<file path="config.mk">
export PLATFORM = asap7
export DESIGN_NAME = spi_status_tx
export DESIGN_NICKNAME = d
export VERILOG_FILES = /design/src/rtl/spi_status_pkg.sv /design/src/rtl/spi_sync_edge.sv /design/src/rtl/spi_status_tx.sv
export SDC_FILE = /design/constraint.sdc
export NUM_CORES = 1
export LEC_CHECK = 0
export ABC_AREA = 1
export BUFFER_PORTS_ARGS = -buffer_cell BUFx2_ASAP7_75t_R
export CAP_MARGIN = 20
export CORE_UTILIZATION = 59
export CORNER = BC
export DETAILED_ROUTE_END_ITERATION = 16
export PLACE_DENSITY = 0.81
export SLEW_MARGIN = 15
export SYNTH_ARGS = -nofsm -noshare
export SYNTH_HDL_FRONTEND = slang
export SYNTH_SLANG_ARGS = --single-unit
export TNS_END_PERCENT = 20
</file>
<file path="constraint.sdc">
# times in ps, capacitances in fF
create_clock -name fpga_clock -period 220 [get_ports fpga_clock]
set_input_delay 66 -clock fpga_clock [delete_from_list [all_inputs] [get_ports fpga_clock]]
set_output_delay 66 -clock fpga_clock [all_outputs]
set_load 5 [all_outputs]
</file>
<file path="src/rtl/spi_status_pkg.sv">
// spi_status_pkg: shared constants and FSM state type for the SPI status transmitter.
package spi_status_pkg;
    localparam int DEFAULT_WORD_BITS = 16;
    localparam int FRAME_BITS = 2 * DEFAULT_WORD_BITS;
    typedef enum logic [1:0] {ST_IDLE, ST_SHIFT, ST_DONE} state_t;
endpackage

</file>
<file path="src/rtl/spi_sync_edge.sv">
// spi_sync_edge: synchronises an asynchronous pin and derives single-cycle edge strobes.
module spi_sync_edge #(
    parameter int SYNC_STAGES = 2
) (
    input  logic clock,
    input  logic reset,
    input  logic async_in,
    output logic o_level,
    output logic o_rise,
    output logic o_fall
);
    logic [SYNC_STAGES-1:0] sync;
    logic hist;
    always_ff @(posedge clock) begin
        if (reset) begin
            sync <= '0;
            hist <= 1'b0;
        end else begin
            sync <= {sync[SYNC_STAGES-2:0], async_in};
            hist <= sync[SYNC_STAGES-1];
        end
    end
    assign o_level = sync[SYNC_STAGES-1];
    assign o_rise = o_level & ~hist;
    assign o_fall = ~o_level & hist;
endmodule

</file>
<file path="src/rtl/spi_status_tx.sv">
// spi_status_tx: SPI mode-0 slave that shifts a two-word status frame out on MISO per chip-select.
module spi_status_tx
    import spi_status_pkg::*;
#(
    parameter int WORD_BITS = DEFAULT_WORD_BITS,
    parameter int SYNC_STAGES = 2
) (
    input  logic                 fpga_clock,
    input  logic                 reset,
    input  logic                 i_SPI_CS,
    input  logic                 i_SPI_clock,
    input  logic [WORD_BITS-1:0] i_data0,
    input  logic [WORD_BITS-1:0] i_data1,
    input  logic                 i_load,
    output logic                 o_SPI_data,
    output logic                 o_SPI_data_en,
    output logic                 o_busy,
    output logic                 o_done,
    output logic                 o_aborted
);
    localparam int NBITS = 2 * WORD_BITS;
    localparam int CW = $clog2(NBITS) + 1;
    localparam logic [CW-1:0] LAST = CW'(NBITS - 1);

    logic cs_level, cs_rise, cs_fall, sck_level, sck_rise, sck_fall;
    logic unused_levels;
    state_t state, state_next;
    logic [NBITS-1:0] holding, shift;
    logic [CW-1:0] count;
    logic done_q, aborted_q, last_rise;

    spi_sync_edge #(.SYNC_STAGES(SYNC_STAGES)) u_cs (
        .clock(fpga_clock), .reset(reset), .async_in(i_SPI_CS),
        .o_level(cs_level), .o_rise(cs_rise), .o_fall(cs_fall)
    );
    spi_sync_edge #(.SYNC_STAGES(SYNC_STAGES)) u_sck (
        .clock(fpga_clock), .reset(reset), .async_in(i_SPI_clock),
        .o_level(sck_level), .o_rise(sck_rise), .o_fall(sck_fall)
    );
    assign unused_levels = cs_level ^ sck_level;

    // cs_rise outranks any SCK edge landing in the same cycle
    assign last_rise = state == ST_SHIFT && !cs_rise && sck_rise && count == LAST;

    always_ff @(posedge fpga_clock) begin
        state <= reset ? ST_IDLE : state_next;
    end

    always_comb begin
        state_next = state;
        case (state)
            ST_IDLE:  state_next = cs_fall ? ST_SHIFT : ST_IDLE;
            ST_SHIFT: state_next = cs_rise ? ST_IDLE : last_rise ? ST_DONE : ST_SHIFT;
            ST_DONE:  state_next = cs_rise ? ST_IDLE : ST_DONE;
            default:  state_next = ST_IDLE;
        endcase
    end

    // Frame snapshots the pre-load holding value when i_load coincides with cs_fall
    always_ff @(posedge fpga_clock) begin
        if (reset) begin
            holding <= '0;
            shift <= '0;
            count <= '0;
            done_q <= 1'b0;
            aborted_q <= 1'b0;
        end else begin
            if (i_load)
                holding <= {i_data0, i_data1};
            done_q <= last_rise;
            aborted_q <= state == ST_SHIFT && cs_rise;
            if (state == ST_IDLE && cs_fall) begin
                shift <= holding;
                count <= '0;
            end else if (state == ST_SHIFT && !cs_rise) begin
                if (sck_rise)
                    count <= count + CW'(1);
                if (sck_fall)
                    shift <= {shift[NBITS-2:0], 1'b0};
            end
        end
    end

    always_comb begin
        o_busy = state != ST_IDLE;
        o_SPI_data_en = state != ST_IDLE;
        o_SPI_data = state == ST_SHIFT ? shift[NBITS-1] : 1'b0;
        o_done = done_q;
        o_aborted = aborted_q;
    end
endmodule

</file>
==> flow_metrics.env, run 1 <==
export IMPL_ys_seq_area_frac=0.405
export IMPL_finalSetupTns_ps=0
export IMPL_die_width_um=11.9
export IMPL_min_period_ps=212
export IMPL_cts_max_path_buffers=2
export IMPL_cp_end_kind="output pin"
export IMPL_grt_pass1_wl_mm=1.49
export IMPL_cts_clk_slew_worst_paths_ps=27
export IMPL_reg2reg_depth=8
export IMPL_slew_viol_final=0
export IMPL_h_tree_depth=3
export IMPL_worstPathCellList="BUFx6f -> NAND2x2 -> BUFx2"
export IMPL_ctsRootBufferMaster="BUFx2"
export IMPL_synth_area_leader_cell="DFFHQNx1"
export IMPL_place_ws_ps=27.1
export IMPL_synth_area_leaders="DFFHQNx1, OAI21x1, OA21x2"
export IMPL_max_slew_worst_pin_slew_ps=71.2
export IMPL_maxSlewHeadroom=0.777
export IMPL_r2r_end="shift[13]"
export IMPL_io_pins=42
export IMPL_hold_path_startpoint="i_SPI_clock"
export IMPL_ys_ff_latch=80
export IMPL_cap_violations=0
export IMPL_seq_area_um2=23.4
export IMPL_final_util=0.658
export IMPL_yosys_warnings=1
export IMPL_hold_path_class="primary input to register"
export IMPL_cts_tree="done"
export IMPL_coreArea_um2=95.5
export IMPL_drive_gt1_frac=0.303
export IMPL_synth_distinct_cells=21
export IMPL_rsz0062_at_grt="false"
export IMPL_synth_top_area_frac=0.405
export IMPL_fillers=540
export IMPL_powerDensity_nw_per_um2=16200
export IMPL_cpMaxStageDelayCell="DFFHQNx2"
export IMPL_crit_family="flip-flops"
export IMPL_grt_pass1_vias=3562
export IMPL_vias_per_cell=6.06
export IMPL_hold_ws_ps=28.6
export IMPL_synth_ff_type="DFFHQNx1"
export IMPL_clk_latency_ps=46
export IMPL_p_leak_nw=37.7
export IMPL_r2r_setup_slack_ps=30
export IMPL_diodes=0
export IMPL_dr_total_vias=3516
export IMPL_grtUsageTotal=0.0813
export IMPL_grt_remaining_overflow=0
export IMPL_start_util=0.603
export IMPL_wire_per_inst_um=1.44
export IMPL_cpPeakStageDelay_ps=50
export IMPL_synth_area_per_cell_um2=0.124
export IMPL_place_gp_congestion=0.513
export IMPL_ctsHoldBuffers=0
export IMPL_synth_nets=503
export IMPL_area_delta_synth_final_pct=9.24
export IMPL_start_kind="register"
export IMPL_hold_path_depth=2
export IMPL_place_port_buffers=41
export IMPL_die_h_um=11.9
export IMPL_initialDrtViolationCount=90
export IMPL_die_area_um2=141
export IMPL_grt_start_max_net_pins=33
export IMPL_num_rows=36
export IMPL_timing_fmax_ghz=4.71
export IMPL_final_nets=542
export IMPL_fin_skew_ps=3.75
export IMPL_multiInputGateArea_um2=28.2
export IMPL_status="complete, no violations"
export IMPL_critPathArrivalTime_ps=146
export IMPL_clkSinkCount=80
export IMPL_peakVddDrop_mv=4.61
export IMPL_hold_end="u_sck.sync[0]"
export IMPL_syn_inst=466
export IMPL_firstDrtPassIters=3
export IMPL_numCtsBuffers=9
export IMPL_yosysMostFrequentCell="DFFHQNx1"
export IMPL_cp_num_buf_inv=2
export IMPL_route_detailed_drc=0
export IMPL_finalSetupViolCount=0
export IMPL_antenna_left=0
export IMPL_synth_top_cells_by_count="DFFHQNx1, INVx1, NOR2x1"
export IMPL_crit_type="register to output pin"
export IMPL_required_ps=154
export IMPL_cp_max_fo=3
export IMPL_r2r_start="state[0]"
export IMPL_finalCritPeriodShare=0.965
export IMPL_drt_total_wl_um=833
export IMPL_setup_ws_ps=7.76
export IMPL_post_dp_hpwl_um=595
export IMPL_syn_area_um2=57.6
export IMPL_async_reset_ff_frac=0
export IMPL_finalHoldViolations=0
## cells by family (layout without fill, tap and decap cells)
logic type                count (synthesis)  count (layout)  synth area share
AOI/OAI and AO/OA                       144             144             0.273
and+or+nand+nor                         133             133             0.209
buffers and inverters                   106             148             0.105
DFF                                      80              80             0.405
xor gates and xnor gates                  3               3           0.00836
## worst register-to-register path: stages, from the launching register on
cell      delay [ps]
DFFHQNx2          50
BUFx6f            17
NAND2x2           10
NOR2x2            16
BUFx3             36
NAND2x1           29
OAI21x1           12
NOR2x1            11
NOR2x1            10
## report_power, final
part	leakage, nW	total, W	switching [W]	internal (W)
logic	23.8	0.000144	0.0000781	0.0000659
registers	13.1	0.000585	0.0000118	0.000573
clock network	0.837	0.000289	0.000175	0.000113
total	37.7	0.00102	0.000265	0.000752
## layout make-up
type,count,area share
clock buffer,14,0.0195
inverter,78,0.0549
multi-input combinational,280,0.449
sequential,80,0.371
tap,72,0.0334
timing repair buffer,56,0.0723
## worst max path at each step
stage / startpoint / end / slack, ps / depth (start not counted)
2_1_floorplan: reset / holding[24] / 28 / 6
3_3_place_gp: reset / holding[14] / 28 / 5
3_5_place_dp: reset / holding[14] / 27 / 5
4_1_cts: state[1] / o_SPI_data / 0.09 / 3
5_1_grt: state[0] / o_SPI_data / 0.8 / 4
6_report: state[0] / o_busy / 8 / 3
## flip-flops by register name, indices dropped and copies added (netlist names)
name,flops
u_sck.hist,1
u_cs.sync,2
u_cs.hist,1
state,2
o_done,1
o_aborted,1
count,6
shift,32
holding,32
u_sck.sync,2
## routing by layer
metal | vias up | wire (um) | track usage
M7 | - | 0 | 0
M6 | 0 | 0 | 0
M5 | 0 | 27 | 0.0334
M4 | 29 | 65 | 0.0236
M3 | 117 | 396 | 0.159
M2 | 1848 | 344 | 0.183
M1 | 1522 | - | -
## cells in the final DEF (no fill, tap or decap)
cell,n
DFFHQNx1,78
INVx1,75
NOR2x1,75
OA21x2,65
OAI21x1,62
BUFx2,52
NAND2x1,41
AOI21x1,12
BUFx3,12
AND2x2,7
AO21x1,5
BUFx6f,4
INVx2,3
XOR2x2,3
NAND2x2,2
NOR2x2,2
AND3x1,2
DFFHQNx2,2
NOR3x1,1
NAND3x1,1
OR3x1,1
AND4x1,1
BUFx12,1
BUFx4f,1
## stage by stage
step / instance area, um^2 / total power (W) / instances
finish: 62.9 / 0.00102 / 580
global route: 62.9 / 0.00104 / 580
detailed placement: 61.4 / 0.000749 / 564
floorplan: 57.6 / 0.000728 / 466
global placement: 61.4 / 0.000747 / 564
CTS: 62.8 / 0.00102 / 579
## what timing repair did
action,CTS,global route
gates resized for setup,1,2
setup buffers,1,1
endpoints found under the setup margin,1,1
hold endpoints to repair,0,0
(Power assumes the default switching activity.)
==> run 2, diff against run 1 <==
--- a/config.mk
+++ b/config.mk
@@ -8,10 +8,12 @@
 export ABC_AREA = 1
 export BUFFER_PORTS_ARGS = -buffer_cell BUFx2_ASAP7_75t_R
 export CAP_MARGIN = 20
-export CORE_UTILIZATION = 59
+export CELL_PAD_IN_SITES_DETAIL_PLACEMENT = 0
+export CELL_PAD_IN_SITES_GLOBAL_PLACEMENT = 2
+export CORE_UTILIZATION = 39
 export CORNER = BC
 export DETAILED_ROUTE_END_ITERATION = 16
-export PLACE_DENSITY = 0.81
+export PLACE_DENSITY_LB_ADDON = 0.1
 export SLEW_MARGIN = 15
 export SYNTH_ARGS = -nofsm -noshare
 export SYNTH_HDL_FRONTEND = slang
==> run 2 against run 1 <==
Flip-flop and latch count stayed put; critical path depth stayed put; total power is 3.8% higher; combinational power hardly changed; die area is 42% higher; hold slack better by 0.11 ps; routed wire length is 11% higher; clock power is 12% higher.
==> flow_metrics.env, run 2 (same netlist as run 1, synthesis figures left out) <==
export IMPL_firstDrtPassIters=2
export IMPL_coreArea_um2=144
export IMPL_antenna_left=0
export IMPL_drt_total_wl_um=927
export IMPL_clkSinkCount=80
export IMPL_place_gp_congestion=0.510
export IMPL_finalCritPeriodShare=0.964
export IMPL_area_delta_synth_final_pct=10.8
export IMPL_hold_path_class="primary input to register"
export IMPL_ctsRootBufferMaster="BUFx4"
export IMPL_cp_max_fo=3
export IMPL_die_area_um2=200
export IMPL_r2r_start="state[0]"
export IMPL_place_port_buffers=41
export IMPL_cts_tree="done"
export IMPL_cts_clk_slew_worst_paths_ps=18
export IMPL_h_tree_depth=3
export IMPL_max_slew_worst_pin_slew_ps=86.2
export IMPL_finalSetupTns_ps=0
export IMPL_cts_max_path_buffers=2
export IMPL_drive_gt1_frac=0.306
export IMPL_start_util=0.401
export IMPL_rsz0062_at_grt="false"
export IMPL_setup_ws_ps=7.96
export IMPL_place_ws_ps=24.6
export IMPL_grtUsageTotal=0.0626
export IMPL_cap_violations=0
export IMPL_status="complete, no violations"
export IMPL_layout_common_cells="DFFHQNx1, INVx1, NOR2x1"
export IMPL_finalHoldViolations=0
export IMPL_fin_skew_ps=2.79
export IMPL_peakVddDrop_mv=3.45
export IMPL_powerDensity_nw_per_um2=16500
export IMPL_io_pins=42
export IMPL_hold_ws_ps=28.7
export IMPL_startpoint="state[0]"
export IMPL_vias_per_cell=5.74
export IMPL_die_h_um=14.2
export IMPL_dr_total_vias=3432
export IMPL_wire_per_inst_um=1.55
export IMPL_cp_end_kind="output pin"
export IMPL_reg_top3="holding: 32 flops, shift: 32 flops, count: 6 flops"
export IMPL_post_dp_hpwl_um=639
export IMPL_final_common_cell="DFFHQNx1"
export IMPL_num_rows=44
export IMPL_timing_fmax_ghz=4.72
export IMPL_grt_pass1_vias=3341
export IMPL_maxSlewHeadroom=0.731
export IMPL_die_width_um=14.2
export IMPL_final_nets=544
export IMPL_initialDrtViolationCount=28
export IMPL_min_period_ps=212
export IMPL_crit_type="register to output pin"
export IMPL_finalSetupViolCount=0
export IMPL_grt_pass1_wl_mm=1.56
export IMPL_grt_start_max_net_pins=31
export IMPL_grt_remaining_overflow=0
export IMPL_hold_path_startpoint="i_SPI_CS"
export IMPL_critPathArrivalTime_ps=146
export IMPL_clk_latency_ps=47
export IMPL_fillers=777
export IMPL_slew_viol_final=0
export IMPL_start_kind="register"
export IMPL_p_leak_nw=38.1
export IMPL_diodes=0
export IMPL_required_ps=154
export IMPL_route_detailed_drc=0
export IMPL_numCtsBuffers=9
==> run 2: changes by cell type in the layout (fill, tap and decap cells not counted) <==
cell / before / now
BUFx2: 52 / 42
BUFx4: 0 / 9
BUFx4f: 1 / 3
BUFx3: 12 / 13
BUFx6f: 4 / 5
BUFx12: 1 / 0
==> run 2: area by class of cell <==
class | count | area, um^2 | area share
clock buffers | 14 | 1.41 | 0.0222
repair buffers | 58 | 4.78 | 0.0750
flip-flops and latches | 80 | 23.4 | 0.366
multi-input cells | 280 | 28.2 | 0.442
well taps | 88 | 2.57 | 0.0402
inverters | 78 | 3.46 | 0.0542
==> run 2: critical path, cell delays in order (launching register included) <==
cell	delay, ps
DFFHQNx2	47
BUFx6f	17
NAND2x2	10
BUFx2	23
==> run 2: through the flow <==
step / cells / total power (W) / cell area [um^2] / util
final: 598 / 0.00106 / 63.8 / 0.444
after global routing: 598 / 0.00109 / 63.8 / 0.444
after CTS: 597 / 0.00107 / 63.7 / 0.443
after detailed placement: 582 / 0.000752 / 62.1 / 0.432
after global placement: 582 / 0.000752 / 62.1 / 0.432
after floorplan: 466 / 0.000728 / 57.6 / -
==> run 2: path summary, 6_finish.rpt <==
kind / slack, ps / cells past startpoint / end
min: 29 / 2 / u_cs.sync[0]
min reg2reg: 32 / 1 / u_sck.sync[1]
max: 8 / 3 / o_SPI_data_en
max reg2reg: 24 / 8 / shift[7]
==> run 2: timing repair <==
action / CTS / global route
hold buffers: 0 / 0
pin swaps: 0 / 1
resized for setup: 2 / 1
setup buffers: 1 / 1
endpoints found under the hold margin: 0 / 0
setup endpoints to repair: 1 / 1
cloned: 0 / 0
==> run 2: layer usage <==
layer  wire (um)  track usage  vias up
M1             -            -     1526
M7             0            0        -
M4            50       0.0197       30
M6             0            0        0
M2           453        0.155     1785
M5            36       0.0290        0
M3           387        0.106       91
==> run 2: power by group <==
part,switching (W),internal [W]
Clock,0.000181,0.000142
Combinational,0.0000790,0.0000675
Sequential,0.0000115,0.000575
Total,0.000271,0.000784
==> run 3, diff against run 2 <==
==> constraint.sdc (replaced) <==
# times in ps, capacitances in fF
create_clock -name fpga_clock -period 220 [get_ports fpga_clock]
set_input_delay 66 -clock fpga_clock [delete_from_list [all_inputs] [get_ports fpga_clock]]
set_output_delay 66 -clock fpga_clock [all_outputs]
set_load 10 [all_outputs]
==> run 3 against run 2 <==
Final cell count is the same; register-to-register slack is essentially flat; clock skew did not move; sequential power barely moved; first-iteration DRC count rose by 7.1%; hold slack hardly changed; sequential share of layout area fell by 0.050 points; die area unchanged; combinational power is essentially flat; highest routed layer unchanged; via count is essentially flat; worst setup slack got worse by 2.3 ps.
==> flow_metrics.env, run 3 (same netlist as run 1, synthesis figures left out) <==
export IMPL_p_seq_frac=0.555
export IMPL_p_comb_frac=0.140
export IMPL_critPathArrivalTime_ps=148
export IMPL_finalSetupViolCount=0
export IMPL_startpoint="state[0]"
export IMPL_cp_max_fo=3
export IMPL_place_ws_ps=24.6
export IMPL_fin_skew_ps=2.79
export IMPL_grtUsageTotal=0.0625
export IMPL_die_width_um=14.2
export IMPL_pwr_share_clk=0.306
export IMPL_grt_pass1_wl_mm=1.56
export IMPL_p_leak_nw=38.2
export IMPL_multiInputGateArea_um2=28.2
export IMPL_place_port_buffers=41
export IMPL_cts_tree="done"
export IMPL_cts_max_path_buffers=2
export IMPL_grt_util_m2=0.155
export IMPL_clkSinkCount=80
export IMPL_max_slew_worst_pin_slew_ps=86.2
export IMPL_antenna_left=0
export IMPL_drive_gt1_frac=0.306
export IMPL_place_gp_congestion=0.510
export IMPL_ctsHoldBuffers=0
export IMPL_drt_total_wl_um=926
export IMPL_cap_violations=0
export IMPL_dr_total_vias=3433
export IMPL_diodes=0
export IMPL_hold_ws_ps=28.7
export IMPL_cp_num_buf_inv=2
export IMPL_grt_start_max_net_pins=31
export IMPL_fin_area_um2=63.9
export IMPL_placed_area_um2=62.1
export IMPL_fillers=776
export IMPL_grt_remaining_overflow=0
export IMPL_rsz0062_at_grt="true"
export IMPL_setup_ws_ps=5.63
export IMPL_crit_type="register to output pin"
export IMPL_h_tree_depth=3
export IMPL_coreArea_um2=144
export IMPL_final_common_cell="DFFHQNx1"
export IMPL_start_util=0.401
export IMPL_grt_util_m3=0.106
export IMPL_clk_latency_ps=47
export IMPL_firstDrtPassIters=2
export IMPL_power_w=0.00106
export IMPL_crit_family="flip-flops"
export IMPL_hold_path_class="primary input to register"
export IMPL_route_detailed_drc=0
export IMPL_powerDensity_nw_per_um2=16500
export IMPL_min_period_ps=214
export IMPL_layout_common_cells="DFFHQNx1, INVx1, NOR2x1"
export IMPL_r2r_start="state[0]"
export IMPL_grt_busiest_layer="M2"
export IMPL_final_nets=544
export IMPL_seq_area_um2=23.4
export IMPL_cts_clk_slew_worst_paths_ps=18
export IMPL_p_int_w=0.000784
export IMPL_slew_viol_final=0
export IMPL_wire_per_inst_um=1.55
export IMPL_maxSlewHeadroom=0.731
export IMPL_required_ps=154
export IMPL_hold_path_startpoint="i_SPI_CS"
export IMPL_post_dp_hpwl_um=639
export IMPL_use_m4=0.0195
export IMPL_area_delta_synth_final_pct=10.9
export IMPL_cpPeakStageDelay_ps=47
export IMPL_finalCritPeriodShare=0.974
export IMPL_reg_top3="holding: 32 flops, shift: 32 flops, count: 6 flops"
export IMPL_cp_end_kind="output pin"
export IMPL_timing_fmax_ghz=4.66
export IMPL_peakVddDrop_mv=3.45
export IMPL_die_h_um=14.2
export IMPL_p_sw_frac=0.258
export IMPL_initialDrtViolationCount=30
export IMPL_vias_per_cell=5.74
export IMPL_start_kind="register"
export IMPL_finalHoldViolations=0
export IMPL_grt_pass1_vias=3341
export IMPL_finalNonFillerCells=598
export IMPL_dp_cells=582
export IMPL_num_rows=44
export IMPL_p_sw_w=0.000272
export IMPL_status="complete, no violations"
export IMPL_worstPathCellList="BUFx6f -> NAND2x2 -> BUFx3"
export IMPL_io_pins=42
export IMPL_cpMaxStageDelayCell="DFFHQNx2"
export IMPL_die_area_um2=200
export IMPL_numCtsBuffers=9
export IMPL_ctsRootBufferMaster="BUFx4"
run 3: cell count changes in the layout (fill, tap and decap cells not counted):
| cell | change |
|---|---|
| BUFx2 | -2 |
| BUFx3 | +1 |
| BUFx6f | +1 |
run 3: area by class of cell:
cell class                 count  share of cell area
clock buffer                  14              0.0221
inverter                      78              0.0541
multi-input combinational    280               0.442
sequential                    80               0.366
tap                           88              0.0402
timing repair buffer          58              0.0762
run 3: path summary, 6_finish.rpt:
check	to	slack, ps	cells after the start
hold / removal	u_cs.sync[0]	29	2
setup reg to reg	shift[7]	24	8
hold reg to reg	u_sck.sync[1]	32	1
setup / recovery	o_SPI_data_en	6	3
run 3: metal layers:
| metal | share of wire | wire length, um | up-vias |
|---|---|---|---|
| M7 | 0 | 0 | - |
| M6 | 0 | 0 | 0 |
| M5 | 0.039 | 36 | 0 |
| M4 | 0.053 | 49 | 30 |
| M3 | 0.42 | 386 | 95 |
| M2 | 0.49 | 454 | 1782 |
| M1 | - | - | 1526 |
run 3: power by group through the flow:
| stage | Clock, W | Combinational, W | Sequential [W] |
|---|---|---|---|
| floorplan | 0 | 0.000124 | 0.000605 |
| global placement | 0 | 0.000147 | 0.000606 |
| detailed placement | 0 | 0.000147 | 0.000606 |
| CTS | 0.000332 | 0.000149 | 0.000586 |
| global route | 0.000348 | 0.000156 | 0.000587 |
| finish | 0.000323 | 0.000148 | 0.000586 |
run 3: what timing repair did:
item                                    CTS  global route
endpoints found under the setup margin    3             3
pin swaps                                 0             1
setup buffers                             1             1
resized for setup                         3             4
run 3: per-stage QoR:
stage,utilization,TNS (ps)
2_1_floorplan,-,0
3_3_place_gp,0.432,0
3_5_place_dp,0.432,0
4_1_cts,0.443,-2.36
5_1_grt,0.445,-1.88
6_report,0.445,0
